`config.mk`:
```
export PLATFORM = ihp-sg13g2
export DESIGN_NAME = fetch_unit_flat
export DESIGN_NICKNAME = d
export VERILOG_FILES = /design/src/rtl/fetch_unit_if.sv /design/src/rtl/fetch_unit.sv /design/src/flat_wrapper.sv
export SDC_FILE = /design/constraint.sdc
export NUM_CORES = 1
export LEC_CHECK = 0
export BUFFER_PORTS_ARGS = -buffer_cell sg13g2_buf_2
export CORE_UTILIZATION = 56
export CTS_BUF_LIST = sg13g2_buf_8
export CTS_CLUSTER_DIAMETER = 120
export DETAILED_ROUTE_END_ITERATION = 8
export PLACE_DENSITY = 0.93
export SYNTH_ARGS = -nofsm -noshare
export SYNTH_HDL_FRONTEND = slang
export SYNTH_SLANG_ARGS = --single-unit
```
`constraint.sdc`:
```
create_clock -name clk -period 2.93 [get_ports clk]
set_input_delay 0.293 -clock clk [delete_from_list [all_inputs] [get_ports clk]]
set_output_delay 0.293 -clock clk [all_outputs]
set_load 0.05 [all_outputs]
```
`src/rtl/fetch_unit_if.sv`:
```
// Fetch-stage handshake bundle: instruction-memory request/response channels
// plus the valid/ready instruction hand-off toward the core.
interface fetch_unit_if #(
    parameter int XLEN = 32
);
    // Instruction memory request (valid/ready) and response (valid only)
    logic            imem_req_valid;
    logic            imem_req_ready;
    logic [XLEN-1:0] imem_addr;
    logic            imem_rsp_valid;
    logic [31:0]     imem_rsp_data;

    // Instruction hand-off toward control unit / register file / immgen
    logic            instr_valid;
    logic            instr_ready;
    logic [31:0]     instruction;
    logic [XLEN-1:0] pc;

    // Fetch unit side
    modport master (
        output imem_req_valid, imem_addr,
        input  imem_req_ready, imem_rsp_valid, imem_rsp_data,
        output instr_valid, instruction, pc,
        input  instr_ready
    );

    // Memory / core side
    modport slave (
        input  imem_req_valid, imem_addr,
        output imem_req_ready, imem_rsp_valid, imem_rsp_data,
        input  instr_valid, instruction, pc,
        output instr_ready
    );
endinterface

```
`src/rtl/fetch_unit.sv`:
```
// Instruction fetch stage: owns the PC, issues one word read at a time and
// holds the fetched instruction until the core retires it.
module fetch_unit #(
    parameter int              XLEN     = 32,
    parameter logic [XLEN-1:0] RESET_PC = '0,
    parameter int              CNT_W    = 32
) (
    input  logic              clk,
    input  logic              arst_n,
    fetch_unit_if.master      bus,
    input  logic              pc_write,
    input  logic              pc_sel,
    input  logic [XLEN-1:0]   branch_target,
    output logic              misalign_err,
    output logic [CNT_W-1:0]  retire_cnt
);

    localparam logic [31:0] NOP = 32'h0000_0013;

    typedef enum logic [1:0] {
        IDLE,
        REQ,
        WAIT,
        HOLD
    } state_t;

    state_t            state_q, state_d;
    logic              req_valid_q, req_valid_d;
    logic              instr_valid_q, instr_valid_d;
    logic [31:0]       instr_q, instr_d;
    logic [XLEN-1:0]   pc_q, pc_d;
    logic              misalign_q, misalign_d;
    logic [CNT_W-1:0]  cnt_q, cnt_d;

    logic              retire;

    assign retire = instr_valid_q && bus.instr_ready;

    // Next-state and next-output computation for the fetch FSM
    always_comb begin
        // NOTE: every signal gets a default first so no path leaves it unassigned (no latches).
        state_d       = state_q;
        req_valid_d   = req_valid_q;
        instr_valid_d = instr_valid_q;
        instr_d       = instr_q;
        pc_d          = pc_q;
        misalign_d    = 1'b0;
        cnt_d         = cnt_q;

        case (state_q)
            IDLE: begin
                state_d     = REQ;
                req_valid_d = 1'b1;
            end
            REQ: begin
                // Address is pc_q, which cannot change here, so it is stable while stalled
                if (req_valid_q && bus.imem_req_ready) begin
                    state_d     = WAIT;
                    req_valid_d = 1'b0;
                end
            end
            WAIT: begin
                if (bus.imem_rsp_valid) begin
                    state_d       = HOLD;
                    instr_d       = bus.imem_rsp_data;
                    instr_valid_d = 1'b1;
                end
            end
            HOLD: begin
                if (retire) begin
                    state_d       = REQ;
                    req_valid_d   = 1'b1;
                    instr_valid_d = 1'b0;
                    cnt_d         = cnt_q + CNT_W'(1);
                    // pc_write=0 leaves pc alone so the same address is refetched
                    if (pc_write) begin
                        if (pc_sel) begin
                            pc_d       = {branch_target[XLEN-1:2], 2'b00};
                            misalign_d = (branch_target[1:0] != 2'b00);
                        end else begin
                            pc_d = pc_q + XLEN'(4);
                        end
                    end
                end
            end
            default: begin
                state_d     = IDLE;
                req_valid_d = 1'b0;
            end
        endcase
    end

    // Register FSM state and all outputs; reset discards any transaction in flight
    always_ff @(posedge clk or negedge arst_n) begin
        if (!arst_n) begin
            // NOTE: every flop, including the instruction register, has an explicit reset value.
            state_q       <= IDLE;
            req_valid_q   <= 1'b0;
            instr_valid_q <= 1'b0;
            instr_q       <= NOP;
            pc_q          <= RESET_PC;
            misalign_q    <= 1'b0;
            cnt_q         <= '0;
        end else begin
            // NOTE: sequential state uses non-blocking assignments so all flops update together.
            state_q       <= state_d;
            req_valid_q   <= req_valid_d;
            instr_valid_q <= instr_valid_d;
            instr_q       <= instr_d;
            pc_q          <= pc_d;
            misalign_q    <= misalign_d;
            cnt_q         <= cnt_d;
        end
    end

    assign bus.imem_req_valid = req_valid_q;
    assign bus.imem_addr      = pc_q;
    assign bus.instr_valid    = instr_valid_q;
    assign bus.instruction    = instr_q;
    assign bus.pc             = pc_q;
    assign misalign_err       = misalign_q;
    assign retire_cnt         = cnt_q;

endmodule

```
`src/flat_wrapper.sv`:
```
// flat-port wrapper written by rule: the top's interface ports become plain ports
module fetch_unit_flat 
#(
    parameter int              XLEN     = 32,
    parameter logic [XLEN-1:0] RESET_PC = '0,
    parameter int              CNT_W    = 32
)
  (clk, arst_n, pc_write, pc_sel, branch_target, misalign_err, retire_cnt, bus_imem_req_valid, bus_imem_addr, bus_imem_req_ready, bus_imem_rsp_valid, bus_imem_rsp_data, bus_instr_valid, bus_instruction, bus_pc, bus_instr_ready);
  fetch_unit_if #(.XLEN(XLEN)) bus_i ();
  input  logic clk;
  input  logic arst_n;
  input  logic pc_write;
  input  logic pc_sel;
  input  logic [XLEN-1:0] branch_target;
  output logic misalign_err;
  output logic [CNT_W-1:0] retire_cnt;
  output wire logic [$bits(bus_i.imem_req_valid)-1:0] bus_imem_req_valid;
  output wire logic [$bits(bus_i.imem_addr)-1:0] bus_imem_addr;
  input wire logic [$bits(bus_i.imem_req_ready)-1:0] bus_imem_req_ready;
  input wire logic [$bits(bus_i.imem_rsp_valid)-1:0] bus_imem_rsp_valid;
  input wire logic [$bits(bus_i.imem_rsp_data)-1:0] bus_imem_rsp_data;
  output wire logic [$bits(bus_i.instr_valid)-1:0] bus_instr_valid;
  output wire logic [$bits(bus_i.instruction)-1:0] bus_instruction;
  output wire logic [$bits(bus_i.pc)-1:0] bus_pc;
  input wire logic [$bits(bus_i.instr_ready)-1:0] bus_instr_ready;
  assign bus_imem_req_valid = bus_i.imem_req_valid;
  assign bus_imem_addr = bus_i.imem_addr;
  assign bus_i.imem_req_ready = bus_imem_req_ready;
  assign bus_i.imem_rsp_valid = bus_imem_rsp_valid;
  assign bus_i.imem_rsp_data = bus_imem_rsp_data;
  assign bus_instr_valid = bus_i.instr_valid;
  assign bus_instruction = bus_i.instruction;
  assign bus_pc = bus_i.pc;
  assign bus_i.instr_ready = bus_instr_ready;
  fetch_unit #(.XLEN(XLEN), .RESET_PC(RESET_PC), .CNT_W(CNT_W)) u_core (.clk(clk), .arst_n(arst_n), .bus(bus_i), .pc_write(pc_write), .pc_sel(pc_sel), .branch_target(branch_target), .misalign_err(misalign_err), .retire_cnt(retire_cnt));
endmodule
```
==> impl_metrics.ini <==
[outcome]
status = complete, but fails checks
violations = fanout limit

[timing]
clock_skew_ns = 0.00849
finalCritPeriodShare = 0.672
drv_fanout = 1
fin_crit_ns = 1.97
setup_viol_count_final = 0
clock.fmax_mhz = 508
tightestPinTransition_ns = 0.572
slew_headroom = 0.772
tns_ns = 0
slew_violations = 0
rsz0062_at_grt = no
final-hold-violation-count = 0

[cts]
clock_latency_ns = 0.23
clk_pin_slew_ns = 0.03
cts_resized = 0
cts_setup_buffers = 0
cts.sinks = 99
clock_path_buffers = 2
ctsHoldBuffers = 0
cts_tree = done
cts_htree_levels = 4
cts_root_buffer = buf_8
numCtsBuffers = 17

[drt]
vias = 4441
wl_metal4_um = 538
firstDrtPassIters = 4
highest_layer = Metal4
drt_iter0_markers = 324
routedWlPerCell_um = 29.5
drt-metal2-wl_um = 11400
via_per_inst = 6.15
ant_nets = 0
route.metal3.wl_um = 9370
route.detailed.drc = 0
wirelength_um = 21300

[layout]
antenna_cells = 0
seq_area_sq_um = 4850
multiInputGateArea_sq_um = 3520
layout.nets = 782
areaGrowthSynthToFinish_pct = 23.3
stdcell_area_sq_um = 11100
drive_gt1_frac = 0.302
fillers = 679

[floorplanning]
io_pins = 202
fp-row-count = 33
die_x_um = 162
tap_cells = 0
core-area_sq_um = 15700
die_area_sq_um = 26200
fp.dieH_um = 162
initial_core_util = 0.572

[critical_path]
cp_max_fo = 8
worstPathArrival_ns = 2.07
startpoint_type = flop
cp-end-kind = flop
crit_type = flop to flop
required_ns = 3.03

[grt]
antenna_found_initial = 0
grt_overflow = 0
grt_max_degree = 17
grt_pass1_vias = 4416
grt_usage = 0.107
grt_pass1_wl_um = 32100

[place]
dpl_cell_area_sq_um = 10600
io_buffers = 197
hpwlAfterDp_um = 16900
gp_congestion = 0.601

[power]
power_density_nw_per_um2 = 445
irDropWorstVdd_v = 0.00796
p_leak_nw = 371

[logic_synthesis]
ys_seq_area_frac = 0.538
syn_avg_cell_area_sq_um = 17.6
ys.flop_type = dfrbpq_1
ys_ff_latch = 99
syn_inst = 511
synthesis.area_sq_um = 9010
synthDistinctLibCells = 32
ys_warn_count = 1

[flow_run]
drv_cap = 0

[hold_path]
hp-class = primary input to flop
[report_power, final]
group          internal (mW)  switching [mW]
sequential              2.32           0.207
clock                  0.437           0.347
combinational          0.492            1.14
total                   3.24            1.70
[registers in the layout (all words and copies together) (netlist names)]
register / count
u_core.bus.imem_req_valid: 1
u_core.bus.imem_addr: 30
u_core.bus.instr_valid: 1
u_core.retire_cnt: 32
u_core.state_q: 2
u_core.misalign_err: 1
u_core.bus.instruction: 32
[cell type report]
type,count,area share
clock buffers,17,0.0361
multi-input cells,324,0.317
repair buffers,244,0.192
clock inverters,13,0.00637
tie cells,4,0.00261
inverters,21,0.0103
flip-flops and latches,99,0.436
[stage by stage]
step	cells	hold slack (ns)	setup slack, ns	util	total power [mW]
2_1_floorplan	514	0.281	1.40	-	3.67
3_3_place_gp	692	0.271	1.04	0.676	4.11
3_5_place_dp	692	0.276	0.926	0.676	4.17
4_1_cts	722	0.191	1.00	0.706	4.96
5_1_grt	722	0.186	0.818	0.706	5.12
6_report	722	0.202	0.962	0.706	4.94
[synth_stat cells (all sizes together) (9+ instances only)]
master | number | share of area
dfrbpq | 99 | 0.54
buf | 66 | 0.058
o21ai | 39 | 0.039
nand2 | 32 | 0.026
nor2 | 31 | 0.025
mux2 | 29 | 0.058
nor3 | 27 | 0.027
inv | 21 | 0.013
nand3 | 21 | 0.021
a21oi | 20 | 0.020
xnor2 | 18 | 0.029
nand4 | 14 | 0.017
nor4 | 14 | 0.021
xor2 | 14 | 0.023
a22oi | 12 | 0.014
and2 | 10 | 0.010
and4 | 10 | 0.016
and3 | 9 | 0.013
[critical path, stage by stage, from the launching register on]
cell,delay (ns)
dfrbpq_1,0.25
nand4_1,0.26
nor4_2,0.38
nand4_1,0.53
nor3_1,0.28
xor2_1,0.15
[metal layers]
layer   vias to the layer above  GRT usage
Metal1                     2229          -
Metal2                     2078      0.280
Metal3                      134      0.161
Metal4                        0    0.00121
Metal5                        -          0
[logic make-up after synthesis]
logic type,count (synthesis),share of synthesized area
and+or+nand+nor,184,0.194
DFF,99,0.538
buffers and inverters,87,0.0707
AOI/OAI and AO/OA,79,0.0859
xor gates and xnor gates,32,0.0515
muxes,29,0.0584
other,1,0.000805
[cells in the final DEF, fill, tap and decap left out, types with 11 or more instances in the layout]
cell type / instances
a21oi_1: 20
a22oi_1: 12
buf_1: 47
buf_2: 197
buf_8: 17
dfrbpq_1: 99
inv_1: 34
mux2_1: 29
nand2_1: 32
nand3_1: 21
nand4_1: 14
nor2_1: 31
nor3_1: 27
nor4_1: 11
o21ai_1: 39
xnor2_1: 18
xor2_1: 14
[final timing paths]
kind / slack (ns) / cells past startpoint / start / endpoint
worst max-delay path: 0.96 / 5 / u_core.state_q[0] / u_core.retire_cnt[26]
worst min-delay path: 0.20 / 2 / bus_imem_rsp_data[1] / u_core.bus.instruction[1]
worst max register to register: 0.96 / 5 / u_core.state_q[0] / u_core.retire_cnt[26]
worst min register to register: 0.29 / 1 / u_core.retire_cnt[15] / u_core.retire_cnt[15]
max in group asynchronous: 1.91 / 4 / arst_n / u_core.bus.instruction[30]
min in group asynchronous: 0.32 / 1 / arst_n / u_core.bus.instruction[6]
Power figures use the tool's default switching activity.
